This design was run with a modified .lib file in place of the original IHP SG13G2 PDK's. Gate delays, capacitances and power were changed (see the excerpt below), so these are not the results of the original IHP SG13G2. The PDK's .lef, .gds and wire RC files are unchanged.

`src/rtl/vend_pkg.sv`:
```
// Shared types for the vending datapath: coin codes, acceptor states and
// helpers that classify the per-channel rise vector.
package vend_pkg;

    typedef enum logic [1:0] {
        NONE    = 2'b00,
        QUARTER = 2'b01,
        HALF    = 2'b10,
        DOLLAR  = 2'b11
    } coin_t;

    typedef enum logic [1:0] {
        IDLE    = 2'b00,
        HOLD    = 2'b01,
        RELEASE = 2'b10
    } state_t;

    localparam int unsigned N_COINS = 3;

    // Bit order of the rise vector: [0] quarter, [1] half dollar, [2] dollar.
    function automatic coin_t rise_to_coin(input logic [N_COINS-1:0] rise);
        coin_t code;
        case (rise)
            3'b001:  code = QUARTER;
            3'b010:  code = HALF;
            3'b100:  code = DOLLAR;
            default: code = NONE;
        endcase
        return code;
    endfunction

    function automatic logic multi_rise(input logic [N_COINS-1:0] rise);
        return (rise[0] & rise[1]) | (rise[0] & rise[2]) | (rise[1] & rise[2]);
    endfunction

endpackage

```
`src/rtl/coin_debounce.sv`:
```
// One coin channel: 2-FF synchroniser, saturating debounce counter and a
// registered rising-edge pulse of the debounced level.
module coin_debounce #(
    parameter int unsigned DEBOUNCE_CYCLES = 1_000_000
) (
    input  logic CLK,
    input  logic RES,
    input  logic raw,
    output logic stable,
    output logic rise
);

    localparam int unsigned     CNT_W    = $clog2(DEBOUNCE_CYCLES + 1);
    localparam logic [CNT_W-1:0] CNT_LAST = CNT_W'(DEBOUNCE_CYCLES - 1);

    logic             sync1_r;
    logic             sync2_r;
    logic             stable_r;
    logic             rise_r;
    logic [CNT_W-1:0] cnt_r;

    // Two-stage synchroniser for the asynchronous coin input.
    always_ff @(posedge CLK or negedge RES) begin
        if (!RES) begin
            sync1_r <= 1'b0;
            sync2_r <= 1'b0;
        end else begin
            sync1_r <= raw;
            sync2_r <= sync1_r;
        end
    end

    // Stable level follows the synchronised input only after it has differed
    // for DEBOUNCE_CYCLES consecutive cycles; any agreement restarts the count.
    always_ff @(posedge CLK or negedge RES) begin
        if (!RES) begin
            cnt_r    <= '0;
            stable_r <= 1'b0;
            rise_r   <= 1'b0;
        end else if (sync2_r == stable_r) begin
            cnt_r  <= '0;
            rise_r <= 1'b0;
        end else if (cnt_r >= CNT_LAST) begin
            cnt_r    <= '0;
            stable_r <= sync2_r;
            rise_r   <= sync2_r;
        end else begin
            cnt_r  <= cnt_r + CNT_W'(1);
            rise_r <= 1'b0;
        end
    end

    assign stable = stable_r;
    assign rise   = rise_r;

endmodule

```
`src/rtl/coin_acceptor.sv`:
```
// Coin front end: three debounced channels feeding a one-event-per-insertion
// FSM with a valid/ready handshake towards the vending FSM.
module coin_acceptor
    import vend_pkg::*;
#(
    parameter int unsigned DEBOUNCE_CYCLES = 1_000_000
) (
    input  logic  CLK,
    input  logic  RES,
    input  logic  quarter_in,
    input  logic  halfDollar_in,
    input  logic  dollar_in,
    input  logic  coin_ready,
    output coin_t coin_code,
    output logic  coin_valid,
    output logic  coin_reject,
    output logic  busy
);

    logic [N_COINS-1:0] raw_s;
    logic [N_COINS-1:0] stable_s;
    logic [N_COINS-1:0] rise_s;

    state_t state_r, state_next_s;
    coin_t  code_r, code_next_s;
    logic   valid_r, valid_next_s;
    logic   reject_r, reject_next_s;
    logic   busy_r;

    assign raw_s = {dollar_in, halfDollar_in, quarter_in};

    for (genvar i = 0; i < N_COINS; i++) begin : g_chan
        coin_debounce #(
            .DEBOUNCE_CYCLES(DEBOUNCE_CYCLES)
        ) u_debounce (
            .CLK   (CLK),
            .RES   (RES),
            .raw   (raw_s[i]),
            .stable(stable_s[i]),
            .rise  (rise_s[i])
        );
    end

    // Next-state and next-output logic; rises outside IDLE are dropped.
    always_comb begin
        state_next_s  = state_r;
        code_next_s   = code_r;
        valid_next_s  = valid_r;
        reject_next_s = 1'b0;
        case (state_r)
            IDLE: begin
                if (multi_rise(rise_s)) begin
                    reject_next_s = 1'b1;
                    state_next_s  = RELEASE;
                end else if (rise_s != 3'b000) begin
                    code_next_s  = rise_to_coin(rise_s);
                    valid_next_s = 1'b1;
                    state_next_s = HOLD;
                end else begin
                    code_next_s  = NONE;
                    valid_next_s = 1'b0;
                end
            end
            HOLD: begin
                if (coin_ready) begin
                    code_next_s  = NONE;
                    valid_next_s = 1'b0;
                    state_next_s = RELEASE;
                end else begin
                    valid_next_s = 1'b1;
                end
            end
            RELEASE: begin
                code_next_s  = NONE;
                valid_next_s = 1'b0;
                if (stable_s == 3'b000) begin
                    state_next_s = IDLE;
                end else begin
                    state_next_s = RELEASE;
                end
            end
            default: begin
                code_next_s  = NONE;
                valid_next_s = 1'b0;
                state_next_s = IDLE;
            end
        endcase
    end

    // State and registered outputs; busy tracks the registered state.
    always_ff @(posedge CLK or negedge RES) begin
        if (!RES) begin
            state_r  <= IDLE;
            code_r   <= NONE;
            valid_r  <= 1'b0;
            reject_r <= 1'b0;
            busy_r   <= 1'b0;
        end else begin
            state_r  <= state_next_s;
            code_r   <= code_next_s;
            valid_r  <= valid_next_s;
            reject_r <= reject_next_s;
            busy_r   <= (state_next_s != IDLE);
        end
    end

    assign coin_code   = code_r;
    assign coin_valid  = valid_r;
    assign coin_reject = reject_r;
    assign busy        = busy_r;

endmodule

```
`config.mk`:
```
export PLATFORM = ihp-sg13g2
export DESIGN_NAME = coin_acceptor
export DESIGN_NICKNAME = d
export VERILOG_FILES = /design/src/rtl/vend_pkg.sv /design/src/rtl/coin_debounce.sv /design/src/rtl/coin_acceptor.sv
export SDC_FILE = /design/constraint.sdc
export NUM_CORES = 1
export LEC_CHECK = 0
export BUFFER_PORTS_ARGS = -buffer_cell sg13g2_buf_2
export CORE_UTILIZATION = 60
export CTS_CLUSTER_SIZE = 7
export DETAILED_ROUTE_END_ITERATION = 16
export LIB_FILES = /design/modified/sg13g2_stdcell_typ_1p20V_25C.lib
export PLACE_DENSITY = 0.81
export SETUP_SLACK_MARGIN = 0.05
export SLEW_MARGIN = 5
export SYNTH_ARGS = -nofsm -noshare
export SYNTH_HDL_FRONTEND = slang
export SYNTH_SLANG_ARGS = --single-unit
```
`constraint.sdc`:
```
create_clock -name CLK -period 1.41 [get_ports CLK]
set_input_delay 0.282 -clock CLK [delete_from_list [all_inputs] [get_ports CLK]]
set_output_delay 0.282 -clock CLK [all_outputs]
set_load 0.01 [all_outputs]
```
`ihp-sg13g2_excerpts/config.mk`:
```
# Excerpt of ihp-sg13g2/config.mk
# The design's config.mk overrides what is set with ?=.
export DONT_USE_CELLS += \
sg13g2_lgcp_1 \
sg13g2_sighold \
sg13g2_slgcp_1 \
sg13g2_dfrbp_2
export IO_PLACER_V ?= Metal2
export IO_PLACER_H ?= Metal3
export MIN_ROUTING_LAYER    ?= Metal2
export MAX_ROUTING_LAYER    ?= Metal5
```
`ihp-sg13g2_excerpts/tech.lef`:
```
# Excerpt of ihp-sg13g2/lef/sg13g2_tech.lef
LAYER Metal1
  TYPE ROUTING ;
  DIRECTION HORIZONTAL ;
  PITCH 0.42 ;
  WIDTH 0.16 ;
END Metal1
LAYER Metal2
  TYPE ROUTING ;
  DIRECTION VERTICAL ;
  PITCH 0.48 ;
  WIDTH 0.20 ;
END Metal2
LAYER Metal3
  TYPE ROUTING ;
  DIRECTION HORIZONTAL ;
  PITCH 0.42 ;
  WIDTH 0.20 ;
END Metal3
LAYER Metal4
  TYPE ROUTING ;
  DIRECTION VERTICAL ;
  PITCH 0.48 ;
  WIDTH 0.20 ;
END Metal4
LAYER Metal5
  TYPE ROUTING ;
  DIRECTION HORIZONTAL ;
  PITCH 0.42 ;
  WIDTH 0.20 ;
END Metal5
# Excerpt of ihp-sg13g2/lef/sg13g2_stdcell.lef
SITE CoreSite
  CLASS CORE ;
  SIZE 0.48 BY 3.78 ;
END CoreSite
```
`ihp-sg13g2_excerpts/setRC.tcl`:
```
# Excerpt of ihp-sg13g2/setRC.tcl
# Resistance in kohm and capacitance in pF, per um of wire. Final timing uses extracted values instead.
set_layer_rc -layer Metal2 -resistance 2.53519E-03 -capacitance 1.69121E-04
set_layer_rc -layer Metal3 -resistance 1.54329E-03 -capacitance 1.82832E-04
set_layer_rc -layer Metal4 -resistance 6.31424E-04 -capacitance 1.66454E-04
set_layer_rc -layer Metal5 -resistance 6.84051E-04 -capacitance 8.57431E-05
set_wire_rc -signal -resistance 2.07259E-03 -capacitance 1.73072E-04
set_wire_rc -clock -resistance 2.48603E-03 -capacitance 1.44812E-04
```
`ihp-sg13g2_excerpts/modified/cells.lib`:
```
/* modified .lib: these are not the original PDK's values */
/* An excerpt, not the whole library; the values are the modified ones that the flow read. It holds,
   for a selection of cell families, the type with the most instances after synthesis of the first
   run. It also covers part of the worst setup path after synthesis of the first run. Delay tables
   are given for some arcs of that path, cut to the rows and columns near its slews and loads.
   Further tables are examples, with their first few index points only. Other cells, attributes and
   tables are omitted. */
/* /design/modified/sg13g2_stdcell_typ_1p20V_25C.lib (modified) */
library (sg13g2_stdcell_typ_1p20V_25C) {
  delay_model : table_lookup;
  capacitive_load_unit (1,pf);
  leakage_power_unit : "1pW";
  time_unit : "1ns";
  voltage_unit : "1V";
  nom_voltage : 1.2;
  power_lut_template (POWER_7x7ds1) {
    variable_1 : input_transition_time;
    variable_2 : total_output_net_capacitance;
  }
  lu_table_template (TIMING_DELAY_7x7ds1) {
    variable_1 : input_net_transition;
    variable_2 : total_output_net_capacitance;
  }
  power_lut_template (passive_POWER_7x1ds1) {
    variable_1 : input_transition_time;
  }
  cell (sg13g2_a21oi_1) {
    area : 9.072;
    cell_leakage_power : 265.587;
    pin (Y) {
      direction : "output";
      function : "!((A1*A2)+B1)";
      max_capacitance : 0.3;
      timing () {
        related_pin : "A2";
        timing_sense : negative_unate;
        timing_type : combinational;
        cell_rise (TIMING_DELAY_7x7ds1) {
          index_1 ("0.0186, 0.0966");
          index_2 ("0.001, 0.0234");
          values ( \
            "0.0587917, 0.199503", \
            "0.0889432, 0.235012" \
          );
        }
      }
    }
    pin (A1) {
      direction : "input";
      capacitance : 0.00256183;
    }
    pin (A2) {
      direction : "input";
      capacitance : 0.00259207;
    }
    pin (B1) {
      direction : "input";
      capacitance : 0.00244655;
    }
  }
  cell (sg13g2_and4_1) {
    area : 14.5152;
    cell_leakage_power : 208.115;
    pin (X) {
      direction : "output";
      function : "(A*B*C*D)";
      max_capacitance : 0.3;
    }
    pin (A) {
      direction : "input";
      capacitance : 0.00260675;
    }
    pin (B) {
      direction : "input";
      capacitance : 0.00274537;
    }
    pin (C) {
      direction : "input";
      capacitance : 0.00274031;
    }
    pin (D) {
      direction : "input";
      capacitance : 0.00274907;
    }
  }
  cell (sg13g2_and4_2) {
    area : 16.3296;
    pin (X) {
      direction : "output";
      function : "(A*B*C*D)";
      max_capacitance : 0.6;
      timing () {
        related_pin : "D";
        timing_sense : positive_unate;
        timing_type : combinational;
        cell_rise (TIMING_DELAY_7x7ds1) {
          index_1 ("0.0186, 0.0966");
          index_2 ("0.001, 0.0468");
          values ( \
            "0.231826, 0.368379", \
            "0.271308, 0.408375" \
          );
        }
      }
    }
    pin (A) {
      direction : "input";
      capacitance : 0.00261104;
    }
    pin (B) {
      direction : "input";
      capacitance : 0.00274184;
    }
    pin (C) {
      direction : "input";
      capacitance : 0.00273943;
    }
    pin (D) {
      direction : "input";
      capacitance : 0.00274681;
    }
  }
  cell (sg13g2_buf_2) {
    area : 9.072;
    cell_leakage_power : 236.008;
    pin (X) {
      direction : "output";
      function : "A";
      max_capacitance : 0.6;
    }
    pin (A) {
      direction : "input";
      capacitance : 0.00259307;
    }
  }
  cell (sg13g2_buf_4) {
    area : 14.5152;
    pin (X) {
      direction : "output";
      function : "A";
      max_capacitance : 1.2;
      timing () {
        related_pin : "A";
        timing_sense : positive_unate;
        timing_type : combinational;
        cell_fall (TIMING_DELAY_7x7ds1) {
          index_1 ("0.0186, 0.0966, 0.174");
          index_2 ("0.001, 0.0936");
          values ( \
            "0.0718113, 0.145643", \
            "0.114822, 0.189813", \
            "0.143204, 0.220594" \
          );
        }
      }
    }
    pin (A) {
      direction : "input";
      capacitance : 0.00366513;
    }
  }
  cell (sg13g2_dfrbpq_1) {
    area : 48.9888;
    cell_leakage_power : 872.982;
    pin (Q) {
      direction : "output";
      function : "IQ";
      max_capacitance : 0.3;
      timing () {
        related_pin : "CLK";
        timing_sense : non_unate;
        timing_type : rising_edge;
        cell_rise (TIMING_DELAY_7x7ds1) {
          index_1 ("0.0186, 0.0966");
          index_2 ("0.001, 0.0234, 0.039");
          values ( \
            "0.156312, 0.221556, 0.264872", \
            "0.193883, 0.259702, 0.303134" \
          );
        }
      }
    }
    pin (CLK) {
      direction : "input";
      capacitance : 0.00243732;
      internal_power () {
        rise_power (passive_POWER_7x1ds1) {
          index_1 ("0.0186, 0.0966, 0.174");
          values ( \
            "0.00784323, 0.00756895, 0.0075877" \
          );
        }
      }
    }
    pin (D) {
      direction : "input";
      capacitance : 0.00124927;
    }
    pin (RESET_B) {
      direction : "input";
      capacitance : 0.00447626;
    }
    ff (IQ,IQN) {
      clear : "RESET_B'";
      clocked_on : "CLK";
      next_state : "D";
    }
  }
  cell (sg13g2_inv_1) {
    area : 5.4432;
    cell_leakage_power : 107.735;
    pin (Y) {
      direction : "output";
      function : "!(A)";
      max_capacitance : 0.3;
      timing () {
        related_pin : "A";
        timing_sense : negative_unate;
        timing_type : combinational;
        cell_rise (TIMING_DELAY_7x7ds1) {
          index_1 ("0.0186, 0.0966, 0.174");
          index_2 ("0.001, 0.0234");
          values ( \
            "0.0197421, 0.081501", \
            "0.0382401, 0.122284", \
            "0.0474809, 0.154589" \
          );
        }
      }
    }
    pin (A) {
      direction : "input";
      capacitance : 0.00295347;
    }
  }
  cell (sg13g2_mux2_1) {
    area : 18.144;
    cell_leakage_power : 411.386;
    pin (X) {
      direction : "output";
      function : "(!S*A0)+(S*A1)";
      max_capacitance : 0.3;
      timing () {
        related_pin : "A0";
        timing_sense : positive_unate;
        timing_type : combinational;
        cell_rise (TIMING_DELAY_7x7ds1) {
          index_1 ("0.0186, 0.0966, 0.174");
          index_2 ("0.001, 0.0234, 0.039");
          values ( \
            "0.105757, 0.200291, 0.259712", \
            "0.153296, 0.248276, 0.307826", \
            "0.185647, 0.281822, 0.341564" \
          );
        }
      }
    }
    pin (A0) {
      direction : "input";
      capacitance : 0.00250249;
    }
    pin (A1) {
      direction : "input";
      capacitance : 0.00259615;
    }
    pin (S) {
      direction : "input";
      capacitance : 0.00454528;
    }
  }
  cell (sg13g2_nand3_1) {
    area : 9.072;
    cell_leakage_power : 138.624;
    pin (Y) {
      direction : "output";
      function : "!(A*B*C)";
      max_capacitance : 0.3;
    }
    pin (A) {
      direction : "input";
      capacitance : 0.00233261;
    }
    pin (B) {
      direction : "input";
      capacitance : 0.00243769;
    }
    pin (C) {
      direction : "input";
      capacitance : 0.00241313;
    }
  }
  cell (sg13g2_nand4_1) {
    area : 10.8864;
    pin (Y) {
      direction : "output";
      function : "!(A*B*C*D)";
      max_capacitance : 0.3;
      timing () {
        related_pin : "C";
        timing_sense : negative_unate;
        timing_type : combinational;
        cell_fall (TIMING_DELAY_7x7ds1) {
          index_1 ("0.0186, 0.0966, 0.174, 0.3294");
          index_2 ("0.001, 0.0234");
          values ( \
            "0.0823573, 0.267399", \
            "0.109034, 0.298586", \
            "0.127674, 0.325697", \
            "0.155206, 0.374391" \
          );
        }
      }
    }
    pin (A) {
      direction : "input";
      capacitance : 0.00232553;
    }
    pin (B) {
      direction : "input";
      capacitance : 0.00243838;
    }
    pin (C) {
      direction : "input";
      capacitance : 0.00245355;
    }
    pin (D) {
      direction : "input";
      capacitance : 0.00242947;
    }
  }
  cell (sg13g2_nor2_1) {
    area : 7.2576;
    cell_leakage_power : 92.8743;
    pin (Y) {
      direction : "output";
      function : "!(A+B)";
      max_capacitance : 0.3;
      internal_power () {
        related_pin : "B";
        rise_power (POWER_7x7ds1) {
          index_1 ("0.0186, 0.0966");
          index_2 ("0.001, 0.0234, 0.039");
          values ( \
            "0.00223291, 0.00265055, 0.00265306", \
            "0.00214952, 0.00239736, 0.00243286" \
          );
        }
      }
    }
    pin (A) {
      direction : "input";
      capacitance : 0.00301027;
    }
    pin (B) {
      direction : "input";
      capacitance : 0.00288987;
    }
  }
  cell (sg13g2_nor3_2) {
    area : 16.3296;
    pin (Y) {
      direction : "output";
      function : "!(A+B+C)";
      max_capacitance : 0.6;
      timing () {
        related_pin : "A";
        timing_sense : negative_unate;
        timing_type : combinational;
        cell_rise (TIMING_DELAY_7x7ds1) {
          index_1 ("0.0186, 0.0966, 0.174");
          index_2 ("0.001, 0.0468");
          values ( \
            "0.0781988, 0.307455", \
            "0.106277, 0.338096", \
            "0.122948, 0.362441" \
          );
        }
      }
    }
    pin (A) {
      direction : "input";
      capacitance : 0.00570209;
    }
    pin (B) {
      direction : "input";
      capacitance : 0.00569428;
    }
    pin (C) {
      direction : "input";
      capacitance : 0.00551613;
    }
  }
  cell (sg13g2_o21ai_1) {
    area : 9.072;
    cell_leakage_power : 189.96;
    pin (Y) {
      direction : "output";
      function : "!((A1+A2)*B1)";
      max_capacitance : 0.3;
      timing () {
        related_pin : "A1";
        timing_sense : negative_unate;
        timing_type : combinational;
        cell_rise (TIMING_DELAY_7x7ds1) {
          index_1 ("0.0186, 0.0966, 0.174");
          index_2 ("0.001, 0.0234");
          values ( \
            "0.0648363, 0.216918", \
            "0.0924879, 0.248351", \
            "0.110467, 0.275252" \
          );
        }
      }
    }
    pin (A1) {
      direction : "input";
      capacitance : 0.00340527;
    }
    pin (A2) {
      direction : "input";
      capacitance : 0.00337401;
    }
    pin (B1) {
      direction : "input";
      capacitance : 0.00324173;
    }
  }
  cell (sg13g2_or4_1) {
    area : 14.5152;
    cell_leakage_power : 276.763;
    pin (X) {
      direction : "output";
      function : "(A+B+C+D)";
      max_capacitance : 0.3;
      timing () {
        related_pin : "A";
        timing_sense : positive_unate;
        timing_type : combinational;
        cell_rise (TIMING_DELAY_7x7ds1) {
          index_1 ("0.0186, 0.0966");
          index_2 ("0.001, 0.0234, 0.039");
          values ( \
            "0.0925435, 0.187952, 0.248485", \
            "0.151563, 0.246762, 0.307316" \
          );
        }
      }
    }
    pin (A) {
      direction : "input";
      capacitance : 0.00212204;
    }
    pin (B) {
      direction : "input";
      capacitance : 0.00204766;
    }
    pin (C) {
      direction : "input";
      capacitance : 0.0020208;
    }
    pin (D) {
      direction : "input";
      capacitance : 0.00195348;
    }
  }
  cell (sg13g2_xnor2_1) {
    area : 14.5152;
    cell_leakage_power : 214.244;
    pin (Y) {
      direction : "output";
      function : "!(A^B)";
      max_capacitance : 0.3;
      timing () {
        related_pin : "A";
        timing_sense : non_unate;
        timing_type : combinational;
        cell_rise (TIMING_DELAY_7x7ds1) {
          index_1 ("0.0186, 0.0966");
          index_2 ("0.001, 0.0234, 0.039");
          values ( \
            "0.0592917, 0.203192, 0.301218", \
            "0.0893122, 0.238255, 0.336678" \
          );
        }
      }
      internal_power () {
        related_pin : "B";
        rise_power (POWER_7x7ds1) {
          index_1 ("0.0186, 0.0966");
          index_2 ("0.001, 0.0234");
          values ( \
            "0.0070001, 0.00697101", \
            "0.00670337, 0.00684211" \
          );
        }
      }
    }
    pin (A) {
      direction : "input";
      capacitance : 0.00624019;
    }
    pin (B) {
      direction : "input";
      capacitance : 0.00564802;
    }
  }
}
```
Results with the modified .lib:
## The excerpt's cells in the synthesized netlist of the first run

Cells by type:

| cell | number | area of all instances (µm²) |
|---|---|---|
| dfrbpq_1 | 79 | 3,870.1 |
| nor2_1 | 69 | 500.8 |
| xnor2_1 | 31 | 450.0 |
| nand3_1 | 16 | 145.2 |
| inv_1 | 16 | 87.1 |
| nand4_1 | 14 | 152.4 |
| o21ai_1 | 11 | 99.8 |
| a21oi_1 | 10 | 90.7 |
| buf_2 | 6 | 54.4 |
| mux2_1 | 3 | 54.4 |
| nor3_2 | 3 | 49.0 |
| and4_1 | 3 | 43.5 |
| or4_1 | 3 | 43.5 |
| and4_2 | 1 | 16.3 |
| buf_4 | 1 | 14.5 |
| types not in the excerpt (12) | 82 | 968.9 |
| all cells | 348 | 6,640.7 |

## Slew, load and delay along the worst setup path after synthesis of the first run

OpenSTA, ideal clock, no wires.

- Path kind: reg-to-reg
- Clock arrival at the launching flip-flop: 0.0000 ns

Arcs:

| cell | arc | transitions | input transition (ns) | output load (pF) | arc delay (ns) | output arrival (ns) |
|---|---|---|---|---|---|---|
| dfrbpq_1 | CLK->Q | rise->rise | 0.0000 | 0.0165 | 0.1924 | 0.1924 |
| and4_2 | D->X | rise->rise | 0.0766 | 0.0181 | 0.3124 | 0.5047 |
| nand4_1 | C->Y | rise->fall | 0.0988 | 0.0035 | 0.1308 | 0.6356 |
| buf_4 | A->X | fall->fall | 0.0870 | 0.0403 | 0.1412 | 0.7768 |
| nor3_2 | A->Y | fall->rise | 0.0536 | 0.0082 | 0.1270 | 0.9038 |
| nand4_1 | D->Y | rise->fall | 0.1123 | 0.0026 | 0.1300 | 1.0339 |
| a21oi_1 | A2->Y | fall->rise | 0.0769 | 0.0012 | 0.0829 | 1.1168 |

- Data arrival time: 1.1168 ns
- Required time: 1.2848 ns
- Slack: 0.1681 ns

Results with the modified .lib:
==> impl_metrics.prom, run 1 <==
# TYPE chip_impl_metric gauge
chip_impl_metric{name="numCtsBuffers",unit=""} 17
chip_impl_metric{name="nets",unit=""} 434
chip_impl_metric{name="drt_pre_antenna_iters",unit=""} 4
chip_impl_info{name="hold_removal_path_class",value="in2async"} 1
chip_impl_metric{name="num_vias",unit=""} 2582
chip_impl_metric{name="clock_skew",unit="ps"} 8.127
chip_impl_metric{name="p_leak",unit="µW"} 0.4023
chip_impl_metric{name="worstPathArrival",unit="ps"} 1620
chip_impl_metric{name="power_density",unit="mW/mm²"} 485.2
chip_impl_info{name="status",value="finished, violations left"} 1
chip_impl_metric{name="finalSetupViolCount",unit=""} 0
chip_impl_info{name="critical_path.startpoint_type",value="flop"} 1
chip_impl_metric{name="antenna-diode-count",unit=""} 0
chip_impl_metric{name="synth.yosys.warnings",unit=""} 1
chip_impl_metric{name="placement_rows",unit=""} 27
chip_impl_metric{name="die_area",unit="mm²"} 0.01966
chip_impl_metric{name="detailedRoute.firstIterationViolations",unit=""} 198
chip_impl_metric{name="worstPathRequired",unit="ps"} 1670
chip_impl_info{name="critical_path.startpoint",value="g_chan[1].u_debounce.cnt_r[13]$_DFF_PN0_"} 1
chip_impl_metric{name="report.final.slew_viol_count",unit=""} 0
chip_impl_metric{name="dieWidth",unit="µm"} 140.2
chip_impl_metric{name="gr-usage-all-layers",unit=""} 0.06718
chip_impl_metric{name="chipHeight",unit="µm"} 140.2
chip_impl_metric{name="regToRegSetupSlack",unit="ps"} 50
chip_impl_metric{name="max_cap_violations",unit=""} 0
chip_impl_info{name="crit_type",value="reg2reg"} 1
chip_impl_info{name="grt_setup_unrepaired",value="yes"} 1
chip_impl_metric{name="largest_net_degree_at_the_start_of_global_routing",unit=""} 17
chip_impl_metric{name="clk_path_buf_depth",unit=""} 2
chip_impl_metric{name="post-dp-hpwl",unit="mm"} 6.261
chip_impl_metric{name="syn-num-nets",unit=""} 354
chip_impl_metric{name="period_needed",unit="ps"} 1363
chip_impl_metric{name="cell_area_after_technology_mapping",unit="mm²"} 0.006641
chip_impl_metric{name="final_cell_count_no_fill",unit=""} 427
chip_impl_metric{name="tritoncts_sinks",unit=""} 79
chip_impl_metric{name="postSynthCellCount",unit=""} 348
chip_impl_info{name="critical_path.endpoint",value="g_chan[1].u_debounce.cnt_r[18]$_DFF_PN0_"} 1
chip_impl_metric{name="ir_drop",unit="mV"} 3.633
chip_impl_metric{name="viasPerCell",unit=""} 6.047
chip_impl_metric{name="number_of_max_fanout_violations_in_the_final_report",unit=""} 1
chip_impl_metric{name="initial_core_util",unit=""} 0.6218
chip_impl_metric{name="drt_drc",unit=""} 0
chip_impl_metric{name="fmax",unit="MHz"} 733.8
chip_impl_metric{name="core",unit="mm²"} 0.01068
chip_impl_info{name="reg2reg_from",value="g_chan[1].u_debounce.cnt_r[13]$_DFF_PN0_"} 1
chip_impl_metric{name="antenna_found_initial",unit=""} 0
chip_impl_metric{name="remaining_number_of_nets_flagged_by_the_antenna_check_after_routing",unit=""} 0
chip_impl_metric{name="post-place-cells",unit=""} 384
chip_impl_metric{name="worst_max_slew_margin_expressed_relative_to_the_limit",unit=""} 0.8937
chip_impl_metric{name="worst-r2r-cell-count",unit=""} 6
chip_impl_metric{name="pin_count",unit=""} 11
chip_impl_info{name="tritoncts",value="built"} 1
chip_impl_metric{name="timing_worst_slew_pin_value",unit="ps"} 266.6
chip_impl_metric{name="routed_wirelength",unit="mm"} 9.495
chip_impl_info{name="end_kind",value="flop"} 1
chip_impl_metric{name="worst_skew_pair.late_latency",unit="ps"} 390
chip_impl_info{name="violations",value="fanout limit"} 1
chip_impl_metric{name="grt_pass1_vias",unit=""} 2585
chip_impl_metric{name="tap_cells",unit=""} 0
chip_impl_metric{name="netlist-cell-type-count",unit=""} 27
chip_impl_metric{name="layout.core_utilization",unit=""} 0.7248
chip_impl_metric{name="sequential_area_share_after_synthesis",unit=""} 0.5828
chip_impl_metric{name="wire_length_of_the_first_global_routing_pass",unit="mm"} 15.11
chip_impl_metric{name="io_buffer_count",unit=""} 10
chip_impl_metric{name="grt_overflow_total",unit=""} 0
chip_impl_metric{name="avgSynthCellArea",unit="µm²"} 19.08
chip_impl_info{name="cts-root-buf",value="sg13g2_buf_4"} 1
chip_impl_metric{name="routabilityCongestion",unit=""} 0.4569
chip_impl_info{name="top_flip_flop_cell_by_instance_count_after_synthesis",value="sg13g2_dfrbpq_1"} 1
chip_impl_metric{name="finalCritPeriodShare",unit=""} 0.9665
chip_impl_metric{name="areaGrowthSynthToFinish",unit="%"} 16.56
chip_impl_info{name="final_common_cell",value="sg13g2_dfrbpq_1"} 1
chip_impl_metric{name="final_report_hold_violation_count",unit=""} 0
chip_impl_metric{name="critPathMaxFanout",unit=""} 4
chip_impl_info{name="worstReg2RegEnd",value="g_chan[1].u_debounce.cnt_r[18]$_DFF_PN0_"} 1
chip_impl_metric{name="register_clock_pin_slew_on_the_reported_worst_setup_and_hold_paths",unit="ps"} 40
chip_impl_metric{name="final_layout_size_suffix_gt1_frac",unit=""} 0.1991
chip_impl_metric{name="wire_per_inst",unit="µm"} 22.24
chip_impl_metric{name="ys_ff_latch",unit=""} 79
chip_impl_metric{name="ctsHtreeMaxLevel",unit=""} 4
chip_impl_info{name="final_cell_mix",value="sg13g2_dfrbpq_1, sg13g2_nor2_1, sg13g2_buf_1"} 1
-- worst min-delay path by stage --
| stage | start | endpoint | slack (ps) | depth (start not counted) |
|---|---|---|---|---|
| final | RES | g_chan[0].u_debounce.sync1_r$_DFF_PN0_ | 150 | 1 |
| after global routing | RES | g_chan[1].u_debounce.sync1_r$_DFF_PN0_ | 120 | 1 |
| after CTS | RES | g_chan[1].u_debounce.sync1_r$_DFF_PN0_ | 140 | 1 |
| after detailed placement | g_chan[2].u_debounce.sync1_r$_DFF_PN0_ | g_chan[2].u_debounce.sync2_r$_DFF_PN0_ | 180 | 0 |
| after global placement | g_chan[1].u_debounce.sync1_r$_DFF_PN0_ | g_chan[1].u_debounce.sync2_r$_DFF_PN0_ | 180 | 0 |
| after floorplan | g_chan[0].u_debounce.sync1_r$_DFF_PN0_ | g_chan[0].u_debounce.sync2_r$_DFF_PN0_ | 180 | 0 |
-- cells in the mapped netlist, types with 6 or more instances --
cell / instances / area, µm²
sg13g2_dfrbpq_1: 79 / 3870
sg13g2_nor2_1: 69 / 500.8
sg13g2_xnor2_1: 31 / 450.0
sg13g2_xor2_1: 28 / 406.4
sg13g2_inv_1: 16 / 87.09
sg13g2_nand3_1: 16 / 145.2
sg13g2_nand2_1: 15 / 108.9
sg13g2_nand4_1: 14 / 152.4
sg13g2_o21ai_1: 11 / 99.79
sg13g2_a21oi_1: 10 / 90.72
sg13g2_nor3_1: 10 / 90.72
sg13g2_a21o_1: 8 / 101.6
sg13g2_buf_2: 6 / 54.43
-- metrics by stage --
| stage | worst slack (ps) | instance area (µm²) | hold WS [ps] | total power, µW | TNS [ps] |
|---|---|---|---|---|---|
| 4_1_cts | 51.97 | 7403 | 137.7 | 3766 | 0 |
| 5_1_grt | -42.93 | 7740 | 117.0 | 3901 | -45.68 |
| 6_report | 47.29 | 7740 | 151.2 | 3756 | 0 |
| 3_5_place_dp | 53.20 | 6926 | 183.7 | 2294 | 0 |
| 2_1_floorplan | 168.1 | 6641 | 183.0 | 2240 | 0 |
| 3_3_place_gp | 95.14 | 6926 | 184.7 | 2291 | 0 |
-- per-layer routing --
| layer | GRT usage | routed length, µm | share of wire | vias to the layer above |
|---|---|---|---|---|
| Metal1 | - | - | - | 1395 |
| Metal5 | 0 | 0 | 0 | - |
| Metal3 | 0.1018 | 3794 | 0.40 | 47 |
| Metal4 | 0 | 242 | 0.025 | 0 |
| Metal2 | 0.1759 | 5458 | 0.57 | 1140 |
-- registers in the layout, summed over array words and instances, names as in the netlist --
signal	flops
coin_valid	1
busy	1
coin_code	2
g_chan.u_debounce.sync1_r	3
g_chan.u_debounce.stable	3
g_chan.u_debounce.sync2_r	3
state_r	2
g_chan.u_debounce.cnt_r	60
coin_reject	1
g_chan.u_debounce.rise	3
-- cell type report --
cell class,count,area (µm²)
Clock buffer,18,401.0
Fill cell,428,2939
Inverter,16,87.09
Multi-Input combinational cell,246,2720
Sequential cell,79,3886
Timing Repair Buffer,68,645.9
-- critical path: stages, from the launching register on --
cell,delay [ps]
sg13g2_dfrbpq_2,190
sg13g2_buf_1,80
sg13g2_nand3_1,180
sg13g2_nor4_2,310
sg13g2_nand4_1,230
sg13g2_xor2_1,160
sg13g2_nor2_1,80
-- kinds of logic (layout without fill, tap and decap cells) --
group           count (synthesis)  in the layout  synth area share
xor+xnor                       59             59            0.1290
flops                          79             79            0.5828
simple gates                  155            155            0.2126
compound gates                 29             29           0.04399
buf+inv                        23            102           0.02350
mux                             3              3          0.008197
-- report_power, final --
part / internal [µW] / switching [µW]
combinational: 49.9 / 62.3
sequential: 2170 / 15.1
clock: 950 / 511
total: 3170 / 588
-- what timing repair did --
| item | 4_1_cts | 5_1_grt |
|---|---|---|
| hold buffers | 3 | 0 |
| setup buffers | 2 | 20 |
| setup endpoints to repair | 6 | 60 |
| hold endpoints to repair | 3 | 0 |
| resized for setup | 1 | 42 |
| pin swaps | 4 | 33 |
Power figures use the tool's default switching activity.
==> run 2: changes to the inputs <==
--- a/config.mk
+++ b/config.mk
@@ -10,7 +10,8 @@
 export CTS_CLUSTER_SIZE = 7
 export DETAILED_ROUTE_END_ITERATION = 16
 export LIB_FILES = /design/modified/sg13g2_stdcell_typ_1p20V_25C.lib
-export PLACE_DENSITY = 0.81
+export PLACE_DENSITY_LB_ADDON = 0.15
+export REMOVE_ABC_BUFFERS = 1
 export SETUP_SLACK_MARGIN = 0.05
 export SLEW_MARGIN = 5
 export SYNTH_ARGS = -nofsm -noshare
Results with the modified .lib:
==> impl_metrics.prom, run 2 (synthesized netlist as in run 1, its figures left out) <==
# TYPE chip_impl_metric gauge
chip_impl_metric{name="p_leak",unit="µW"} 0.3915
chip_impl_metric{name="critical_path_buf_inv_count",unit=""} 1
chip_impl_info{name="crit_type",value="reg2reg"} 1
chip_impl_metric{name="worst_max_slew_margin_expressed_relative_to_the_limit",unit=""} 0.9033
chip_impl_metric{name="regToRegSetupSlack",unit="ps"} 110
chip_impl_metric{name="largest_net_degree_at_the_start_of_global_routing",unit=""} 17
chip_impl_metric{name="fmax",unit="MHz"} 767.8
chip_impl_metric{name="die_area",unit="mm²"} 0.01966
chip_impl_metric{name="antenna_found_initial",unit=""} 0
chip_impl_metric{name="areaGrowthSynthToFinish",unit="%"} 17.08
chip_impl_metric{name="viasPerCell",unit=""} 5.887
chip_impl_info{name="final_common_cell",value="sg13g2_dfrbpq_1"} 1
chip_impl_metric{name="wire_per_inst",unit="µm"} 20.46
chip_impl_metric{name="critPathMaxFanout",unit=""} 8
chip_impl_metric{name="finalSetupViolCount",unit=""} 0
chip_impl_metric{name="min_path_cells",unit=""} 4
chip_impl_metric{name="tap_cells",unit=""} 0
chip_impl_metric{name="initial_core_util",unit=""} 0.6218
chip_impl_metric{name="fillCellCount",unit=""} 450
chip_impl_metric{name="clock_skew",unit="ps"} 4.185
chip_impl_info{name="critical_path.top_delay_family",value="simple AND/OR/NAND/NOR gates"} 1
chip_impl_metric{name="worstPathArrival",unit="ps"} 1560
chip_impl_metric{name="drt_drc",unit=""} 0
chip_impl_info{name="reg2reg_from",value="g_chan[0].u_debounce.cnt_r[11]$_DFF_PN0_"} 1
chip_impl_metric{name="worst_skew_pair.late_latency",unit="ps"} 380
chip_impl_info{name="final_cell_mix",value="sg13g2_dfrbpq_1, sg13g2_nor2_1, sg13g2_buf_1"} 1
chip_impl_info{name="registers.top_by_ff_count",value="g_chan.u_debounce.cnt_r"} 1
chip_impl_metric{name="num_vias",unit=""} 2496
chip_impl_metric{name="ir_drop",unit="mV"} 7.118
chip_impl_metric{name="io_buffer_count",unit=""} 10
chip_impl_metric{name="report.final.slew_viol_count",unit=""} 0
chip_impl_metric{name="gr-usage-all-layers",unit=""} 0.06445
chip_impl_info{name="cts-root-buf",value="sg13g2_buf_4"} 1
chip_impl_metric{name="grt_pass1_vias",unit=""} 2531
chip_impl_info{name="hold_removal_path_class",value="in2reg"} 1
chip_impl_info{name="critical_path.startpoint_type",value="flop"} 1
chip_impl_metric{name="switching_power",unit="µW"} 582.7
chip_impl_info{name="violations",value="fanout limit"} 1
chip_impl_metric{name="core",unit="mm²"} 0.01068
chip_impl_info{name="crit_path_cell_trace",value="or4_1 -> nor4_2 -> a21oi_2 -> a21o_2 -> buf_8 -> nor2_2"} 1
chip_impl_metric{name="largest_register_ffs",unit=""} 60
chip_impl_metric{name="antenna-diode-count",unit=""} 0
chip_impl_metric{name="whs",unit="ps"} 157.2
chip_impl_metric{name="timing_worst_slew_pin_value",unit="ps"} 242.4
chip_impl_info{name="tritoncts",value="built"} 1
chip_impl_metric{name="combined_area_of_the_multi_input_logic_cells",unit="mm²"} 0.002703
chip_impl_metric{name="detailedRoute.firstIterationViolations",unit=""} 149
chip_impl_metric{name="seq_power_share",unit=""} 0.581
chip_impl_metric{name="worstPathRequired",unit="ps"} 1670
chip_impl_metric{name="period_needed",unit="ps"} 1302
chip_impl_metric{name="number_of_max_fanout_violations_in_the_final_report",unit=""} 1
chip_impl_metric{name="sw_frac_of_total",unit=""} 0.1551
chip_impl_metric{name="max_cap_violations",unit=""} 0
chip_impl_metric{name="placement_rows",unit=""} 27
chip_impl_info{name="grt_setup_unrepaired",value="yes"} 1
chip_impl_metric{name="power_density",unit="mW/mm²"} 483.1
chip_impl_metric{name="power_frac_clock",unit=""} 0.388
chip_impl_metric{name="worst-r2r-cell-count",unit=""} 6
chip_impl_info{name="timing.critical_path.slowest_stage_cell",value="sg13g2_or4_1"} 1
chip_impl_metric{name="post-dp-hpwl",unit="mm"} 6.227
chip_impl_metric{name="layout.core_utilization",unit=""} 0.7280
chip_impl_metric{name="crit_path_max_incr_delay",unit="ps"} 320
chip_impl_info{name="hold_path_end",value="state_r[0]$_DFF_PN0_"} 1
chip_impl_metric{name="chipHeight",unit="µm"} 140.2
chip_impl_metric{name="drt_pre_antenna_iters",unit=""} 4
chip_impl_info{name="end_kind",value="flop"} 1
chip_impl_metric{name="register_clock_pin_slew_on_the_reported_worst_setup_and_hold_paths",unit="ps"} 40
chip_impl_info{name="worstReg2RegEnd",value="g_chan[0].u_debounce.cnt_r[5]$_DFF_PN0_"} 1
chip_impl_metric{name="seq_area",unit="mm²"} 0.003879
chip_impl_info{name="status",value="finished, violations left"} 1
chip_impl_metric{name="tritoncts_sinks",unit=""} 79
chip_impl_metric{name="dieWidth",unit="µm"} 140.2
chip_impl_info{name="worstHoldStart",value="coin_ready"} 1
chip_impl_metric{name="final_report_hold_violation_count",unit=""} 0
chip_impl_metric{name="power_frac_comb",unit=""} 0.031
chip_impl_metric{name="nets",unit=""} 431
chip_impl_metric{name="wire_length_of_the_first_global_routing_pass",unit="mm"} 14.69
chip_impl_metric{name="clk_path_buf_depth",unit=""} 2
chip_impl_metric{name="routabilityCongestion",unit=""} 0.4590
chip_impl_metric{name="grt_overflow_total",unit=""} 0
chip_impl_metric{name="routed_wirelength",unit="mm"} 8.675
chip_impl_metric{name="final_layout_size_suffix_gt1_frac",unit=""} 0.1863
chip_impl_metric{name="pin_count",unit=""} 11
chip_impl_metric{name="numCtsBuffers",unit=""} 17
chip_impl_metric{name="ctsHtreeMaxLevel",unit=""} 4
chip_impl_metric{name="remaining_number_of_nets_flagged_by_the_antenna_check_after_routing",unit=""} 0
chip_impl_metric{name="power_report.internal_total",unit="µW"} 3173
chip_impl_metric{name="finalCritPeriodShare",unit=""} 0.9237
-- run 2: timing repair --
| item | 4_1_cts | 5_1_grt |
|---|---|---|
| endpoints found under the hold margin | 3 | 0 |
| pin swaps | 3 | 14 |
| setup buffers | 1 | 15 |
| resized for setup | 1 | 28 |
| hold buffers | 3 | 0 |
| setup endpoints to repair | 14 | 59 |
-- run 2: stage by stage --
| step | cell area [µm²] | total power, µW | cells | setup TNS, ps | setup slack, ps |
|---|---|---|---|---|---|
| finish | 7775 | 3756 | 424 | 0 | 107.6 |
| global route | 7775 | 3907 | 424 | 0 | 16.47 |
| CTS | 7493 | 3790 | 409 | 0 | 62.55 |
| detailed placement | 7034 | 2309 | 387 | 0 | 52.89 |
| global placement | 7034 | 2306 | 387 | 0 | 92.56 |
| floorplan | 6572 | 2234 | 341 | -482.8 | -91.81 |
-- run 2: final cells by class --
cell class,instances,area share
sequential,79,0.4990
multi-input combinational,246,0.3477
timing repair buffer,65,0.09055
clock buffer,18,0.05158
inverter,16,0.01120
-- run 2: worst max path at each step --
stage                                             start                                  endpoint  slack, ps  cells past startpoint
6_report       g_chan[0].u_debounce.cnt_r[11]$_DFF_PN0_   g_chan[0].u_debounce.cnt_r[5]$_DFF_PN0_        110                      6
4_1_cts         g_chan[1].u_debounce.cnt_r[2]$_DFF_PN0_  g_chan[1].u_debounce.cnt_r[12]$_DFF_PN0_         60                      5
3_5_place_dp   g_chan[0].u_debounce.cnt_r[10]$_DFF_PN0_   g_chan[0].u_debounce.cnt_r[5]$_DFF_PN0_         50                      6
2_1_floorplan   g_chan[2].u_debounce.cnt_r[0]$_DFF_PN0_  g_chan[2].u_debounce.cnt_r[17]$_DFF_PN0_        -90                      5
3_3_place_gp   g_chan[0].u_debounce.cnt_r[10]$_DFF_PN0_  g_chan[0].u_debounce.cnt_r[11]$_DFF_PN0_         90                      6
5_1_grt         g_chan[0].u_debounce.cnt_r[1]$_DFF_PN0_       g_chan[0].u_debounce.rise$_DFF_PN0_         20                      7
-- run 2: worst min-delay path, cell delays in order --
cell and delay [ps]:
sg13g2_buf_2 60, sg13g2_a21oi_1 60, sg13g2_inv_1 40, sg13g2_nor2_1 50
-- run 2: power groups by stage --
stage          Combinational [µW]  Clock, µW  Sequential (µW)
2_1_floorplan                29.0          0             2210
3_3_place_gp                  101          0             2210
3_5_place_dp                  103          0             2210
4_1_cts                       109       1500             2180
5_1_grt                       129       1600             2180
6_report                      118       1460             2180
-- run 2: routing by layer --
metal / vias up / wire length, µm / GRT usage
Metal1: 1384 / - / -
Metal2: 1081 / 4889 / 0.1695
Metal3: 31 / 3680 / 0.09712
Metal4: 0 / 105 / 0
Metal5: - / 0 / 0
==> run 3: changes to the inputs <==
--- a/config.mk
+++ b/config.mk
@@ -7,8 +7,10 @@
 export LEC_CHECK = 0
 export BUFFER_PORTS_ARGS = -buffer_cell sg13g2_buf_2
 export CORE_UTILIZATION = 60
+export CTS_BUF_LIST = sg13g2_buf_8
 export CTS_CLUSTER_SIZE = 7
 export DETAILED_ROUTE_END_ITERATION = 16
+export GPL_ROUTABILITY_DRIVEN = 0
 export LIB_FILES = /design/modified/sg13g2_stdcell_typ_1p20V_25C.lib
 export PLACE_DENSITY_LB_ADDON = 0.15
 export REMOVE_ABC_BUFFERS = 1
Results with the modified .lib:
==> impl_metrics.prom, run 3 (synthesized netlist as in run 1, its figures left out) <==
# TYPE chip_impl_metric gauge
chip_impl_info{name="status",value="finished, violations left"} 1
chip_impl_info{name="violations",value="fanout limit"} 1
chip_impl_info{name="highest_layer",value="Metal4"} 1
chip_impl_info{name="worstReg2RegEnd",value="g_chan[0].u_debounce.cnt_r[5]$_DFF_PN0_"} 1
chip_impl_metric{name="largest_net_degree_at_the_start_of_global_routing",unit=""} 17
chip_impl_metric{name="wire_per_inst",unit="µm"} 20.60
chip_impl_metric{name="tap_cells",unit=""} 0
chip_impl_metric{name="ctsHtreeMaxLevel",unit=""} 4
chip_impl_metric{name="worstPathRequired",unit="ps"} 1550
chip_impl_info{name="grt_setup_unrepaired",value="yes"} 1
chip_impl_info{name="worstHoldStart",value="halfDollar_in"} 1
chip_impl_metric{name="route.metal3.wl",unit="mm"} 3.676
chip_impl_metric{name="critPathMaxFanout",unit=""} 8
chip_impl_metric{name="chipHeight",unit="µm"} 140.2
chip_impl_metric{name="worst_max_slew_margin_expressed_relative_to_the_limit",unit=""} 0.9034
chip_impl_metric{name="ir_drop",unit="mV"} 8.167
chip_impl_metric{name="die_area",unit="mm²"} 0.01966
chip_impl_metric{name="clock_skew",unit="ps"} 5.009
chip_impl_metric{name="remaining_number_of_nets_flagged_by_the_antenna_check_after_routing",unit=""} 0
chip_impl_metric{name="clk_path_buf_depth",unit=""} 2
chip_impl_metric{name="grt_overflow_total",unit=""} 0
chip_impl_info{name="critical_path.startpoint_type",value="flop"} 1
chip_impl_metric{name="worstPathArrival",unit="ps"} 1460
chip_impl_metric{name="finalCritPeriodShare",unit=""} 0.9412
chip_impl_metric{name="viasPerCell",unit=""} 5.822
chip_impl_metric{name="register_clock_pin_slew_on_the_reported_worst_setup_and_hold_paths",unit="ps"} 30
chip_impl_metric{name="layout.core_utilization",unit=""} 0.7288
chip_impl_metric{name="crit_path_max_incr_delay",unit="ps"} 320
chip_impl_info{name="crit_type",value="reg2reg"} 1
chip_impl_metric{name="postCtsHoldBufs",unit=""} 0
chip_impl_info{name="hold_removal_path_class",value="in2reg"} 1
chip_impl_info{name="final_cell_mix",value="sg13g2_dfrbpq_1, sg13g2_nor2_1, sg13g2_buf_1"} 1
chip_impl_metric{name="report.final.slew_viol_count",unit=""} 0
chip_impl_metric{name="min_path_cells",unit=""} 1
chip_impl_metric{name="drt_pre_antenna_iters",unit=""} 4
chip_impl_metric{name="grt_pass1_vias",unit=""} 2514
chip_impl_metric{name="metal2Wirelength",unit="mm"} 4.896
chip_impl_metric{name="fmax",unit="MHz"} 753.6
chip_impl_metric{name="wire_length_of_the_first_global_routing_pass",unit="mm"} 14.63
chip_impl_info{name="crit_path_cell_trace",value="or4_1 -> nor4_2 -> a21oi_2 -> a21o_2 -> buf_8 -> nor2_2"} 1
chip_impl_metric{name="timing_worst_slew_pin_value",unit="ps"} 242.3
chip_impl_metric{name="fillCellCount",unit=""} 446
chip_impl_metric{name="largest_register_ffs",unit=""} 60
chip_impl_metric{name="antenna_found_initial",unit=""} 0
chip_impl_info{name="cts-root-buf",value="sg13g2_buf_8"} 1
chip_impl_metric{name="wl_metal4",unit="µm"} 97
chip_impl_metric{name="post-dp-hpwl",unit="mm"} 6.227
chip_impl_metric{name="total_power",unit="µW"} 3766
chip_impl_metric{name="p_leak",unit="µW"} 0.3900
chip_impl_metric{name="final.setup.tns",unit="ps"} 0
chip_impl_info{name="final_common_cell",value="sg13g2_dfrbpq_1"} 1
chip_impl_metric{name="dieWidth",unit="µm"} 140.2
chip_impl_metric{name="final_report_hold_violation_count",unit=""} 0
chip_impl_info{name="end_kind",value="flop"} 1
chip_impl_metric{name="pin_count",unit=""} 11
chip_impl_metric{name="nets",unit=""} 428
chip_impl_info{name="tritoncts",value="built"} 1
chip_impl_metric{name="placement_rows",unit=""} 27
chip_impl_metric{name="finalSetupViolCount",unit=""} 0
chip_impl_info{name="registers.top_by_ff_count",value="g_chan.u_debounce.cnt_r"} 1
chip_impl_metric{name="worst_skew_pair.late_latency",unit="ps"} 260
chip_impl_metric{name="worst-r2r-cell-count",unit=""} 6
chip_impl_metric{name="initial_core_util",unit=""} 0.6218
chip_impl_metric{name="antenna-diode-count",unit=""} 0
chip_impl_metric{name="routed_wirelength",unit="mm"} 8.671
chip_impl_metric{name="detailedRoute.firstIterationViolations",unit=""} 118
chip_impl_metric{name="io_buffer_count",unit=""} 10
chip_impl_info{name="reg2reg_from",value="g_chan[0].u_debounce.cnt_r[11]$_DFF_PN0_"} 1
chip_impl_metric{name="final_layout_size_suffix_gt1_frac",unit=""} 0.2114
chip_impl_metric{name="tritoncts_sinks",unit=""} 79
chip_impl_metric{name="gr-usage-all-layers",unit=""} 0.06430
chip_impl_metric{name="power_density",unit="mW/mm²"} 483.8
chip_impl_metric{name="num_vias",unit=""} 2451
chip_impl_metric{name="regToRegSetupSlack",unit="ps"} 80
chip_impl_metric{name="areaGrowthSynthToFinish",unit="%"} 17.21
chip_impl_info{name="timing.critical_path.slowest_stage_cell",value="sg13g2_or4_1"} 1
chip_impl_metric{name="number_of_max_fanout_violations_in_the_final_report",unit=""} 1
chip_impl_metric{name="numCtsBuffers",unit=""} 17
chip_impl_metric{name="core",unit="mm²"} 0.01068
chip_impl_metric{name="max_cap_violations",unit=""} 0
chip_impl_info{name="hold_path_end",value="g_chan[1].u_debounce.sync1_r$_DFF_PN0_"} 1
chip_impl_metric{name="drt_drc",unit=""} 0
chip_impl_metric{name="period_needed",unit="ps"} 1327
## run 3: changes by cell type in the layout (fill, tap and decap cells not counted)
cell / before / now
sg13g2_nor2_1: 59 / 49
sg13g2_nor2_2: 10 / 20
sg13g2_dlygate4sd3_1: 3 / 0
sg13g2_buf_8: 25 / 27
sg13g2_buf_1: 33 / 32
sg13g2_buf_2: 17 / 16
sg13g2_buf_4: 5 / 4
sg13g2_inv_1: 16 / 17
## run 3: layout make-up
type	count	area (µm²)	area share
timing repair buffer	62	671.3	0.08625
inverter	16	87.09	0.01119
clock buffer	17	401.0	0.05152
sequential	79	3879	0.4984
clock inverter	1	5.443	0.0006993
multi-input combinational	246	2740	0.3520
## run 3: repair_timing
item                       in CTS  in global routing
resized for setup               1                 39
setup endpoints to repair      18                 58
setup buffers                   0                 16
pin swaps                       2                 32
gates cloned                    0                  0
## run 3: metrics by stage
step	instances	hold WS (ps)	area, µm²	worst slack [ps]
after detailed placement	387	183.7	7034	52.89
after global placement	387	184.6	7034	92.56
after floorplan	341	183.0	6572	-91.81
final	421	119.3	7784	82.96
after global routing	421	92.29	7784	14.80
after CTS	405	101.6	7443	63.27
## run 3: metal layers
metal / GRT usage / vias to the layer above
Metal1: - / 1380
Metal2: 0.1690 / 1046
Metal5: 0 / -
Metal4: 0 / 0
Metal3: 0.09694 / 25
## run 3: worst max path at each step
| stage | start | endpoint | slack (ps) | cells after the start |
|---|---|---|---|---|
| finish | g_chan[0].u_debounce.cnt_r[11]$_DFF_PN0_ | g_chan[0].u_debounce.cnt_r[5]$_DFF_PN0_ | 80 | 6 |
| floorplan | g_chan[2].u_debounce.cnt_r[0]$_DFF_PN0_ | g_chan[2].u_debounce.cnt_r[17]$_DFF_PN0_ | -90 | 5 |
| CTS | g_chan[1].u_debounce.cnt_r[2]$_DFF_PN0_ | g_chan[1].u_debounce.cnt_r[12]$_DFF_PN0_ | 60 | 5 |
| global route | g_chan[1].u_debounce.cnt_r[12]$_DFF_PN0_ | g_chan[1].u_debounce.stable$_DFFE_PN0P_ | 10 | 6 |
| global placement | g_chan[0].u_debounce.cnt_r[10]$_DFF_PN0_ | g_chan[0].u_debounce.cnt_r[11]$_DFF_PN0_ | 90 | 6 |
| detailed placement | g_chan[0].u_debounce.cnt_r[10]$_DFF_PN0_ | g_chan[0].u_debounce.cnt_r[5]$_DFF_PN0_ | 50 | 6 |
## run 3: critical path, delay by kind of cell (launching register included)
kind,cells,cell delay [ps]
AO/OA/AOI/OAI,2,330
buffers and inverters,1,140
flip-flops,1,190
AND/OR/NAND/NOR,3,540
## run 3: power breakdown
part	switching [µW]	total [µW]	internal (µW)
sequential	16.0	2190	2170
clock	508	1460	955
combinational	62.0	117	55.3
